File: src/rtl/zd_pkg.sv
// Shared types and elaboration helpers for the pipelined zero-detect block.
package zd_pkg;

    typedef enum logic [1:0] {
        ZD_NOR_OR = 2'b00,
        ZD_ZERO_A = 2'b01,
        ZD_EQUAL  = 2'b10,
        ZD_ONES_A = 2'b11
    } zd_mode_t;

    // Number of FANIN-ary OR levels needed to reduce width bits to one.
    function automatic int clog_fanin(input int width, input int fanin);
        int n;
        int w;
        n = 0;
        w = width;
        while (w > 1) begin
            w = (w + fanin - 1) / fanin;
            n++;
        end
        return n;
    endfunction

    // Bit count remaining after `level` reduction levels.
    function automatic int level_width(input int width, input int fanin, input int level);
        int w;
        w = width;
        for (int i = 0; i < level; i++) w = (w + fanin - 1) / fanin;
        return w;
    endfunction

endpackage

File: src/rtl/or_reduce_stage.sv
// One OR-tree level: each output bit ORs a group of FANIN inputs; the last group may be partial.
module or_reduce_stage #(
    parameter int IN_W  = 8,
    parameter int FANIN = 4
) (
    input  logic [IN_W-1:0]                  in_bits,
    output logic [(IN_W+FANIN-1)/FANIN-1:0]  out_bits
);
    localparam int OUT_W = (IN_W + FANIN - 1) / FANIN;
    localparam int PAD_W = OUT_W * FANIN;

    // Zero-extend so the partial last group ORs in zeros.
    logic [PAD_W-1:0] padded;
    assign padded = PAD_W'(in_bits);

    for (genvar g = 0; g < OUT_W; g++) begin : g_grp
        assign out_bits[g] = |padded[g*FANIN +: FANIN];
    end

endmodule

File: src/rtl/zero_detect_pipe.sv
// Pipelined zero/equal/all-ones detector: per-bit prep, registered FANIN-ary OR tree, inverted flag.
module zero_detect_pipe
    import zd_pkg::*;
#(
    parameter int WIDTH = 64,
    parameter int FANIN = 4,
    parameter int CNT_W = 16
) (
    input  logic             clk,
    input  logic             reset,
    input  logic             in_valid,
    output logic             in_ready,
    input  logic [WIDTH-1:0] a,
    input  logic [WIDTH-1:0] b,
    input  logic [1:0]       mode,
    output logic             out_valid,
    input  logic             out_ready,
    output logic             flag,
    output logic [CNT_W-1:0] flag_count,
    input  logic             count_clr
);
    localparam int LEVELS = clog_fanin(WIDTH, FANIN);

    logic             en;
    logic             accept;
    logic [WIDTH-1:0] prep;
    logic [LEVELS:1]  vld_pipe;
    zd_mode_t         mode_t;

    assign mode_t   = zd_mode_t'(mode);
    assign en       = ~out_valid | out_ready;
    assign in_ready = en;
    assign accept   = in_valid & in_ready;

    // Every mode maps onto "flag = no bit of prep set".
    always_comb begin
        prep = a | b;
        case (mode_t)
            ZD_NOR_OR: prep = a | b;
            ZD_ZERO_A: prep = a;
            ZD_EQUAL:  prep = a ^ b;
            ZD_ONES_A: prep = ~a;
            default:   prep = a | b;
        endcase
    end

    for (genvar k = 1; k <= LEVELS; k++) begin : g_lvl
        localparam int IN_W  = level_width(WIDTH, FANIN, k - 1);
        localparam int OUT_W = level_width(WIDTH, FANIN, k);

        logic [IN_W-1:0]  d;
        logic [OUT_W-1:0] nxt;
        logic [OUT_W-1:0] q;

        if (k == 1) begin : g_first
            assign d = prep;
        end else begin : g_next
            assign d = g_lvl[k-1].q;
        end

        or_reduce_stage #(.IN_W(IN_W), .FANIN(FANIN)) u_or (
            .in_bits (d),
            .out_bits(nxt)
        );

        // Data needs no reset: it is only observed behind its valid bit.
        always_ff @(posedge clk) begin
            if (en) q <= nxt;
        end
    end

    always_ff @(posedge clk) begin
        if (reset) begin
            vld_pipe <= '0;
        end else if (en) begin
            vld_pipe[1] <= accept;
            for (int k = 2; k <= LEVELS; k++) vld_pipe[k] <= vld_pipe[k-1];
        end
    end

    assign out_valid = vld_pipe[LEVELS];
    assign flag      = vld_pipe[LEVELS] & ~g_lvl[LEVELS].q[0];

    always_ff @(posedge clk) begin
        if (reset || count_clr) begin
            flag_count <= '0;
        end else if (out_valid && out_ready && flag && (flag_count != {CNT_W{1'b1}})) begin
            flag_count <= flag_count + 1'b1;
        end
    end

endmodule

File: config.mk
export PLATFORM = ihp-sg13g2
export DESIGN_NAME = zero_detect_pipe
export DESIGN_NICKNAME = d
export VERILOG_FILES = /design/src/rtl/zd_pkg.sv /design/src/rtl/or_reduce_stage.sv /design/src/rtl/zero_detect_pipe.sv
export SDC_FILE = /design/constraint.sdc
export NUM_CORES = 1
export LEC_CHECK = 0
export ABC_AREA = 1
export BUFFER_PORTS_ARGS = -buffer_cell sg13g2_buf_2
export CAP_MARGIN = 10
export CORE_MARGIN = 20
export CORE_UTILIZATION = 40
export CTS_BUF_LIST = sg13g2_buf_4 sg13g2_buf_8
export CTS_CLUSTER_DIAMETER = 40
export CTS_CLUSTER_SIZE = 5
export DETAILED_ROUTE_END_ITERATION = 7
export GPL_TIMING_DRIVEN = 0
export PLACE_DENSITY_LB_ADDON = 0.08
export SYNTH_ARGS = -nofsm -noshare
export SYNTH_HDL_FRONTEND = slang
export SYNTH_SLANG_ARGS = --single-unit
File: constraint.sdc
create_clock -name clk -period 1.3 [get_ports clk]
set_input_delay 0 -clock clk [delete_from_list [all_inputs] [get_ports clk]]
set_output_delay 0 -clock clk [all_outputs]
set_load 0.01 [all_outputs]
==> impl_metrics.ini, run 1 <==
[floorplanning]
rows = 31
initial_core_util = 0.411
die_y_um = 160
die_x_um = 160
dieArea_mm2 = 0.0257
n_tap_cell = 0
ios = 154
core_area_mm2 = 0.0141

[routing]
drt-wirelength-per-cell_um = 23.5
drt-total-wl_mm = 17.5
firstDrtPassIters = 4
routed-wl-metal4_um = 685
wl_metal3_mm = 7.86
drt_iter0_markers = 151
viasPerCell = 5.38
wl_metal2_mm = 8.95
vias = 4004
ant_nets = 0
top_layer = Metal4
drc = 0

[synth]
syn_avg_cell_area_um2 = 11.4
ys_seq_area_frac = 0.339
ys_types = 26
yosys_warnings = 1
ys_ff_latch = 40
syn_inst = 508
synth_area_mm2 = 0.00579

[finish]
nFillCells = 859
areaGrowthSynthToFinish_pct = 37.3
drive_gt1_frac = 0.255
insertedDiodeCount = 0
design_area_mm2 = 0.00795
fin_nets = 881

[clocking]
htreeDepth = 3
clock_tree.root_cell = buf_4
tritoncts = done
cts_buffer_depth = 2
clk_pin_slew_ps = 40
clock-sinks = 40
insertion_delay_ps = 230
numCtsBuffers = 9

[run]
drv_cap = 0

[setup_path]
worstPathMaxFanout = 7
reg2reg_depth = 10
startpoint_type = flop
criticalPathCategory = reg -> reg
critical_path_required_ps = 1400
endpoint_kind = flop
r2r_slack_ps = -30
cp.arrival_ps = 1430
worstReg2RegEnd = flag_count[3]$_SDFFE_PP0P_
r2r_start = flag_count[2]$_SDFFE_PP0P_

[worst_hold_path]
hold-path-cell-count = 5
hold_path_end = flag_count[8]$_SDFFE_PP0P_
min_from = count_clr
hold_class = in -> reg

[sta]
skew_ps = 4.85
fin_crit_ps = 1330
fin_ws_ps = -30.9
drv_fanout = 0
tightest_slew_ps = 331
max_freq_mhz = 751
setup_tns_ps = -155
fin_crit_sh = 1.02
finalMaxSlewViolations = 0
hold_viol = 0
rsz0062_at_grt = true
setup_viol = 9
slew_headroom = 0.868

[pwr]
p_per_area_mw_per_mm2 = 330
ir_drop_v = 0.00885
p_leak_nw = 414

[place]
hpwlAfterDp_mm = 14.7
port_buffers = 151
place_area_mm2 = 0.00759
gp_congestion = 0.592

[global_route]
antenna_found_initial = 0
grt-ovfl-total = 0
grt_pass1_vias = 4121
grt_max_degree = 9
grtUsageTotal = 0.0907
grt_pass1_wl_mm = 26.2

[outcome]
violations = negative setup slack
status = complete, but fails checks
-- kinds of logic after synthesis --
group | Yosys count | synth area share
other cells | 1 | 0.00125
buf+inv | 81 | 0.0888
simple gates | 267 | 0.376
compound gates | 116 | 0.188
xor+xnor | 3 | 0.00753
flops | 40 | 0.339
-- power by group --
group | internal [mW] | total, mW | switching, mW
logic | 0.218 | 0.464 | 0.246
registers | 1.63 | 1.64 | 0.0128
clock network | 0.253 | 0.519 | 0.265
-- metrics by stage --
stage                util  std cells  total power, mW  setup slack [ps]  hold slack, ps
floorplan               -        547             1.89             0.759            52.7
global placement    0.529        698             2.08              -166             133
detailed placement  0.540        719             2.11              -365             137
CTS                 0.562        742             2.64             -68.1            43.1
global route        0.565        744             2.74              -135            55.1
finish              0.565        744             2.62             -30.9            56.4
-- cell usage in the layout (no fill, tap or decap), types with 2 or more instances in the layout --
master and count:
nand2_1 52, nor3_2 2, nor2b_1 9, a21oi_1 44
nor3_1 14, a21oi_2 3, xnor2_1 2, nor2_1 116
dlygate4sd3_1 2, a22oi_1 20, nand3_1 23, nor4_1 13
dfrbpq_1 36, buf_1 51, nand4_1 2, inv_2 4
nor2_2 2, buf_2 154, and2_1 2, nand2_2 5
buf_4 12, dfrbpq_2 4, nand2b_1 25, o21ai_1 49
inv_1 53, tiehi 40
-- cells in the mapped netlist, drive strengths merged --
| cell | number | area [um^2] |
|---|---|---|
| nor2 | 118 | 864 |
| nor3 | 16 | 160 |
| nand4 | 2 | 21.8 |
| a21oi | 47 | 426 |
| tiehi | 1 | 7.26 |
| nand2 | 57 | 425 |
| a22oi | 20 | 217 |
| nand3 | 23 | 209 |
| xnor2 | 2 | 29.0 |
| dfrbpq | 40 | 1960 |
| inv | 57 | 316 |
| nor4 | 13 | 142 |
| o21ai | 49 | 445 |
| and2 | 2 | 18.1 |
| xor2 | 1 | 14.5 |
| buf | 24 | 198 |
| nor2b | 10 | 94.3 |
| nand2b | 26 | 241 |
-- metal layers --
metal,vias to the layer above,track usage
Metal1,2137,-
Metal2,1771,0.220
Metal3,96,0.148
Metal4,0,0.00406
Metal5,-,0
-- how the worst max path moves through the flow --
stage / start / end / slack (ps) / depth (start not counted)
2_1_floorplan: flag_count[0]$_SDFFE_PP0P_ / flag_count[10]$_SDFFE_PP0P_ / 0.8 / 10
3_3_place_gp: flag_count[0]$_SDFFE_PP0P_ / flag_count[12]$_SDFFE_PP0P_ / -170 / 10
3_5_place_dp: flag_count[0]$_SDFFE_PP0P_ / flag_count[11]$_SDFFE_PP0P_ / -360 / 11
4_1_cts: flag_count[0]$_SDFFE_PP0P_ / flag_count[11]$_SDFFE_PP0P_ / -70 / 11
5_1_grt: flag_count[1]$_SDFFE_PP0P_ / flag_count[3]$_SDFFE_PP0P_ / -140 / 10
6_report: flag_count[2]$_SDFFE_PP0P_ / flag_count[3]$_SDFFE_PP0P_ / -30 / 10
-- sequential cells by signal, summed over array words and instances, names as in the netlist --
| name | count |
|---|---|
| g_lvl.q | 21 |
| flag_count | 16 |
| vld_pipe | 3 |
-- what timing repair did --
action                                  CTS  global route
gates resized for setup                  12             9
endpoints found under the hold margin     3             0
pin swaps                                 9             5
cloned                                    0             0
endpoints found under the setup margin   17            24
setup buffers                            12             2
hold buffers                              2             0
-- critical path, cell delays in order, from the launching register on --
cell      delay (ps)
dfrbpq_2         190
inv_2             40
nor3_2           110
nand4_1          160
nor3_2           140
nand4_1          130
buf_4            120
buf_4            100
nand2_2           70
nand2_2           70
a21oi_2           70
-- final cells by class --
cell class / count / area [um^2] / share of cell area
inverters: 57 / 318 / 0.0400
clock buffers: 9 / 131 / 0.0164
plain buffers: 24 / 198 / 0.0249
multi-input cells: 386 / 3330 / 0.419
tie cells: 40 / 290 / 0.0365
flip-flops and latches: 40 / 1970 / 0.247
repair buffers: 188 / 1710 / 0.216
No activity file was read; power rests on OpenSTA's default activity.
==> run 2: changes to the inputs <==
- RECOVER_POWER: not set -> 50
==> run 2 against run 1 <==
Effect of this change:
- the run still ends with negative setup slack unresolved
- worst setup slack better by 26 ps
- sequential power hardly changed
- final cell count stayed put
- first-iteration DRC count is 11% higher
- sequential share of layout area is 0.079 points higher
- largest cell class unchanged
- largest power group unchanged
==> impl_metrics.ini, run 2 (synthesis results as in run 1) <==
[sta]
rsz0062_at_grt = true
slew_headroom = 0.869
max_freq_mhz = 766
drv_fanout = 0
finalMaxSlewViolations = 0
setup_tns_ps = -6.98
setup_viol = 2
whs_ps = 58.1
fin_crit_ps = 1310
fin_crit_sh = 1.00
tightest_slew_ps = 329
skew_ps = 4.22
hold_viol = 0
fin_ws_ps = -5.33

[place]
gp_congestion = 0.592
port_buffers = 151
place_area_mm2 = 0.00759
hpwlAfterDp_mm = 14.7
dp_cells = 719

[global_route]
grt_pass1_vias = 4121
grt_pass1_wl_mm = 26.2
grt-ovfl-total = 0
antenna_found_initial = 0
grtUsageTotal = 0.0907
grt_max_degree = 9

[worst_hold_path]
min_from = count_clr
hold_path_end = flag_count[8]$_SDFFE_PP0P_
hold-path-cell-count = 5
hold_class = in -> reg

[floorplanning]
dieArea_mm2 = 0.0257
core_area_mm2 = 0.0141
initial_core_util = 0.411
die_y_um = 160
n_tap_cell = 0
die_x_um = 160
ios = 154
rows = 31

[clocking]
numCtsBuffers = 9
tritoncts = done
cts_buffer_depth = 2
insertion_delay_ps = 220
clock-sinks = 40
clock_tree.root_cell = buf_4
clk_pin_slew_ps = 40
htreeDepth = 3

[setup_path]
reg2reg_depth = 11
cp.arrival_ps = 1420
worstPathMaxFanout = 3
endpoint_kind = flop
r2r_slack_ps = -5
critical_path_required_ps = 1410
worstReg2RegEnd = flag_count[14]$_SDFFE_PP0P_
startpoint_type = flop
r2r_start = flag_count[2]$_SDFFE_PP0P_
criticalPathCategory = reg -> reg

[pwr]
p_leak_nw = 413
p_sw_uw = 524
comb_power_share = 0.177
switching_share = 0.200
ir_drop_v = 0.00838
p_int_mw = 2.10
pwr-share-clk = 0.198
p_per_area_mw_per_mm2 = 331
seqPwrFrac = 0.626
totalPowerFinal_mw = 2.62

[outcome]
violations = negative setup slack
status = complete, but fails checks

[finish]
largest_register_ffs = 21
areaGrowthSynthToFinish_pct = 36.9
top_regs = g_lvl.q (21), flag_count (16), vld_pipe (3)
drive_gt1_frac = 0.237
nFillCells = 867
final_common_cell = buf_2
layout_common_cells = 140 x buf_2, 116 x nor2_1, 65 x buf_1
fin_nets = 881
insertedDiodeCount = 0
design_area_mm2 = 0.00792
final_cells = 744
regMostFlops = g_lvl.q

[routing]
viasPerCell = 5.35
ant_nets = 0
drt-wirelength-per-cell_um = 23.5
drc = 0
firstDrtPassIters = 4
vias = 3983
drt_iter0_markers = 167
drt-total-wl_mm = 17.4

[run]
drv_cap = 0
[run 2: how the worst max path moves through the flow]
stage	from	cells past startpoint	slack (ps)	end
after global placement	flag_count[0]$_SDFFE_PP0P_	10	-170	flag_count[12]$_SDFFE_PP0P_
final	flag_count[2]$_SDFFE_PP0P_	11	-5	flag_count[14]$_SDFFE_PP0P_
after CTS	flag_count[0]$_SDFFE_PP0P_	11	-70	flag_count[11]$_SDFFE_PP0P_
after detailed placement	flag_count[0]$_SDFFE_PP0P_	11	-360	flag_count[11]$_SDFFE_PP0P_
after floorplan	flag_count[0]$_SDFFE_PP0P_	10	0.8	flag_count[10]$_SDFFE_PP0P_
after global routing	flag_count[1]$_SDFFE_PP0P_	10	-140	flag_count[3]$_SDFFE_PP0P_
[run 2: power by group through the flow]
stage | clock network, mW | logic [mW] | registers (mW)
6_report | 0.519 | 0.464 | 1.64
5_1_grt | 0.580 | 0.518 | 1.64
4_1_cts | 0.540 | 0.457 | 1.64
3_5_place_dp | 0 | 0.451 | 1.66
3_3_place_gp | 0 | 0.421 | 1.66
2_1_floorplan | 0 | 0.233 | 1.65
[run 2: final cells by class]
class                           instances  area [um^2]  area share
Buffer                                 24          198      0.0250
Clock buffer                            9          131      0.0165
Inverter                               57          318      0.0401
Multi-Input combinational cell        386         3330       0.420
Sequential cell                        40         1970       0.248
Tie cell                               40          290      0.0366
Timing Repair Buffer                  188         1690       0.213
[run 2: layer usage]
| metal | part of all wire | routed length, um | GRT usage | vias up |
|---|---|---|---|---|
| Metal5 | 0.00023 | 4 | 0 | - |
| Metal4 | 0.038 | 664 | 0.00406 | 2 |
| Metal3 | 0.45 | 7830 | 0.148 | 89 |
| Metal2 | 0.51 | 8950 | 0.220 | 1754 |
| Metal1 | - | - | - | 2138 |
[run 2: repair_timing]
| action | in CTS | in global routing |
|---|---|---|
| endpoints found under the hold margin | 3 | 0 |
| setup endpoints to repair | 17 | 24 |
| hold buffers | 2 | 0 |
| pin swaps | 9 | 5 |
| resized for setup | 12 | 9 |
| setup buffers | 12 | 2 |
[run 2: metrics by stage]
| stage | worst slack, ps | util |
|---|---|---|
| global placement | -166 | 0.529 |
| floorplan | 0.759 | - |
| CTS | -68.1 | 0.562 |
| detailed placement | -365 | 0.540 |
| global route | -135 | 0.563 |
| finish | -5.33 | 0.563 |
[run 2: critical path, cell delays in order (launching register included)]
cell	delay, ps
dfrbpq_2	190
inv_2	40
nor3_2	110
nand4_1	160
buf_2	130
nor2_2	60
nand2_2	60
nor2b_2	60
nand3_1	130
nand2b_2	160
nor2_2	50
nor2b_1	30
==> run 3: changes to the inputs <==
- PLACE_DENSITY: not set -> 0.72
- PLACE_DENSITY_LB_ADDON: 0.08 -> not set
==> run 3 against run 2 <==
Effect of this change:
- the run still ends with negative setup slack unresolved
- global-route usage grew 0.18 points
- register-to-register slack lost 70 ps
- non-clock buffer count grew 18
- design area grew 2.3%
- critical path depth grew 1
- sequential share of layout area shrank 0.57 points
- total power is essentially flat
- combinational power is essentially flat
- clock skew grew 3.6 ps
- final cell count grew 2.4%
- clock-buffer cell count is the same
- critical endpoint is now flag_count[2]$_SDFFE_PP0P_
- largest cell class unchanged
==> impl_metrics.ini, run 3 (synthesis results as in run 1) <==
[global_route]
grt-ovfl-total = 0
grt_max_degree = 9
grt_pass1_vias = 4122
antenna_found_initial = 0
grt_pass1_wl_mm = 27.2
grtUsageTotal = 0.0925

[outcome]
status = complete, but fails checks
violations = negative setup slack

[sta]
skew_ps = 7.87
rsz0062_at_grt = true
hold_viol = 0
setup_viol = 12
fin_ws_ps = -80.1
slew_headroom = 0.911
fin_crit_ps = 1380
max_freq_mhz = 725
drv_fanout = 0
tightest_slew_ps = 222
fin_crit_sh = 1.06
finalMaxSlewViolations = 0

[setup_path]
worstPathMaxFanout = 8
critical_path_required_ps = 1390
r2r_start = flag_count[3]$_SDFFE_PP0P_
startpoint_type = flop
reg2reg_depth = 12
endpoint_kind = flop
criticalPathCategory = reg -> reg
cp.arrival_ps = 1470
r2r_slack_ps = -80
worstReg2RegEnd = flag_count[2]$_SDFFE_PP0P_

[pwr]
p_leak_nw = 403
pwr-share-clk = 0.198
p_int_mw = 2.10
ir_drop_v = 0.00641
p_per_area_mw_per_mm2 = 324
comb_power_share = 0.177
p_sw_uw = 527
switching_share = 0.201
totalPowerFinal_mw = 2.63
seqPwrFrac = 0.625

[floorplanning]
initial_core_util = 0.411
dieArea_mm2 = 0.0257
n_tap_cell = 0
die_y_um = 160
core_area_mm2 = 0.0141
ios = 154
die_x_um = 160
rows = 31

[finish]
drive_gt1_frac = 0.251
insertedDiodeCount = 0
regMostFlops = g_lvl.q
areaGrowthSynthToFinish_pct = 40.1
largest_register_ffs = 21
top_regs = g_lvl.q (21), flag_count (16), vld_pipe (3)
fin_nets = 899
final_cells = 762
layout_common_cells = 146 x buf_2, 111 x nor2_1, 78 x buf_1
final_common_cell = buf_2

[routing]
drt-wirelength-per-cell_um = 23.2
viasPerCell = 5.45
drt-total-wl_mm = 17.7
ant_nets = 0
vias = 4152
wl_metal3_mm = 7.64
drc = 0
firstDrtPassIters = 4
routed-wl-metal4_um = 752
drt_iter0_markers = 209
wl_metal2_mm = 9.30

[place]
dp_cells = 719
port_buffers = 151
gp_congestion = 0.611
hpwlAfterDp_mm = 14.6

[worst_hold_path]
min_from = a[18]
hold-path-cell-count = 5
hold_class = in -> reg
hold_path_end = g_lvl[1].q[4]$_DFFE_PP_

[clocking]
clk_pin_slew_ps = 40
htreeDepth = 3
tritoncts = done
clock-sinks = 40
numCtsBuffers = 9
clock_tree.root_cell = buf_4
insertion_delay_ps = 230
cts_buffer_depth = 2

[run]
drv_cap = 0
run 3: cell count changes in the layout (fill, tap and decap cells not counted), moves of 2 or more:
cell	change
buf_1	+13
buf_2	+6
nor2_1	-5
nor2_2	+5
nand2_1	-3
nand2_2	+3
a21oi_1	-2
a21oi_2	+2
buf_4	-2
run 3: power by group through the flow:
| stage | Sequential [mW] | Clock [mW] | Combinational [mW] |
|---|---|---|---|
| final | 1.64 | 0.520 | 0.465 |
| after global routing | 1.64 | 0.582 | 0.521 |
| after CTS | 1.64 | 0.538 | 0.456 |
| after detailed placement | 1.66 | 0 | 0.451 |
| after global placement | 1.66 | 0 | 0.419 |
| after floorplan | 1.65 | 0 | 0.233 |
run 3: per-stage QoR:
| step | worst slack [ps] | utilization | hold WS, ps | setup TNS (ps) | area, um^2 |
|---|---|---|---|---|---|
| 6_report | -80.1 | 0.577 | 56.4 | -413 | 8110 |
| 5_1_grt | -141 | 0.577 | 51.8 | -1650 | 8110 |
| 4_1_cts | -41.5 | 0.570 | 43.1 | -255 | 8020 |
| 3_5_place_dp | -390 | 0.540 | 137 | -4960 | 7590 |
| 3_3_place_gp | -157 | 0.529 | 130 | -1740 | 7440 |
| 2_1_floorplan | 0.759 | - | 52.7 | 0 | 6070 |
run 3: routing by layer:
metal | GRT usage | share of wire
Metal5 | 0 | 0
Metal4 | 0.00141 | 0.042
Metal3 | 0.142 | 0.43
Metal2 | 0.238 | 0.53
run 3: worst max-delay path by stage:
stage                               startpoint                          end  slack [ps]  cells after the start
detailed placement  flag_count[0]$_SDFFE_PP0P_  flag_count[12]$_SDFFE_PP0P_        -390                     11
finish              flag_count[3]$_SDFFE_PP0P_   flag_count[2]$_SDFFE_PP0P_         -80                     12
floorplan           flag_count[0]$_SDFFE_PP0P_  flag_count[10]$_SDFFE_PP0P_         0.8                     10
global placement    flag_count[0]$_SDFFE_PP0P_  flag_count[12]$_SDFFE_PP0P_        -160                     10
global route        flag_count[3]$_SDFFE_PP0P_   flag_count[2]$_SDFFE_PP0P_        -140                     12
CTS                 flag_count[0]$_SDFFE_PP0P_  flag_count[12]$_SDFFE_PP0P_         -40                     11
run 3: timing repair:
| item | CTS | global route |
|---|---|---|
| pin swaps | 5 | 8 |
| endpoints found under the hold margin | 3 | 0 |
| setup endpoints to repair | 18 | 18 |
| setup buffers | 26 | 12 |
| hold buffers | 2 | 0 |
| resized for setup | 17 | 16 |
run 3: critical path, stage by stage, from the launching register on:
cell	delay [ps]
dfrbpq_2	200
inv_2	40
nor3_2	110
nand4_1	140
buf_1	110
nor3_2	90
nand4_1	110
buf_4	110
buf_8	80
buf_16	70
nand3_1	30
nand2_1	60
nor2b_1	70
run 3: area by class of cell:
cell class	count	area (um^2)
Inverter	57	316
Tie cell	40	290
Multi-Input combinational cell	386	3370
Fill cell	856	5950
Sequential cell	40	1970
Buffer	24	198
Clock buffer	9	131
Timing Repair Buffer	206	1830
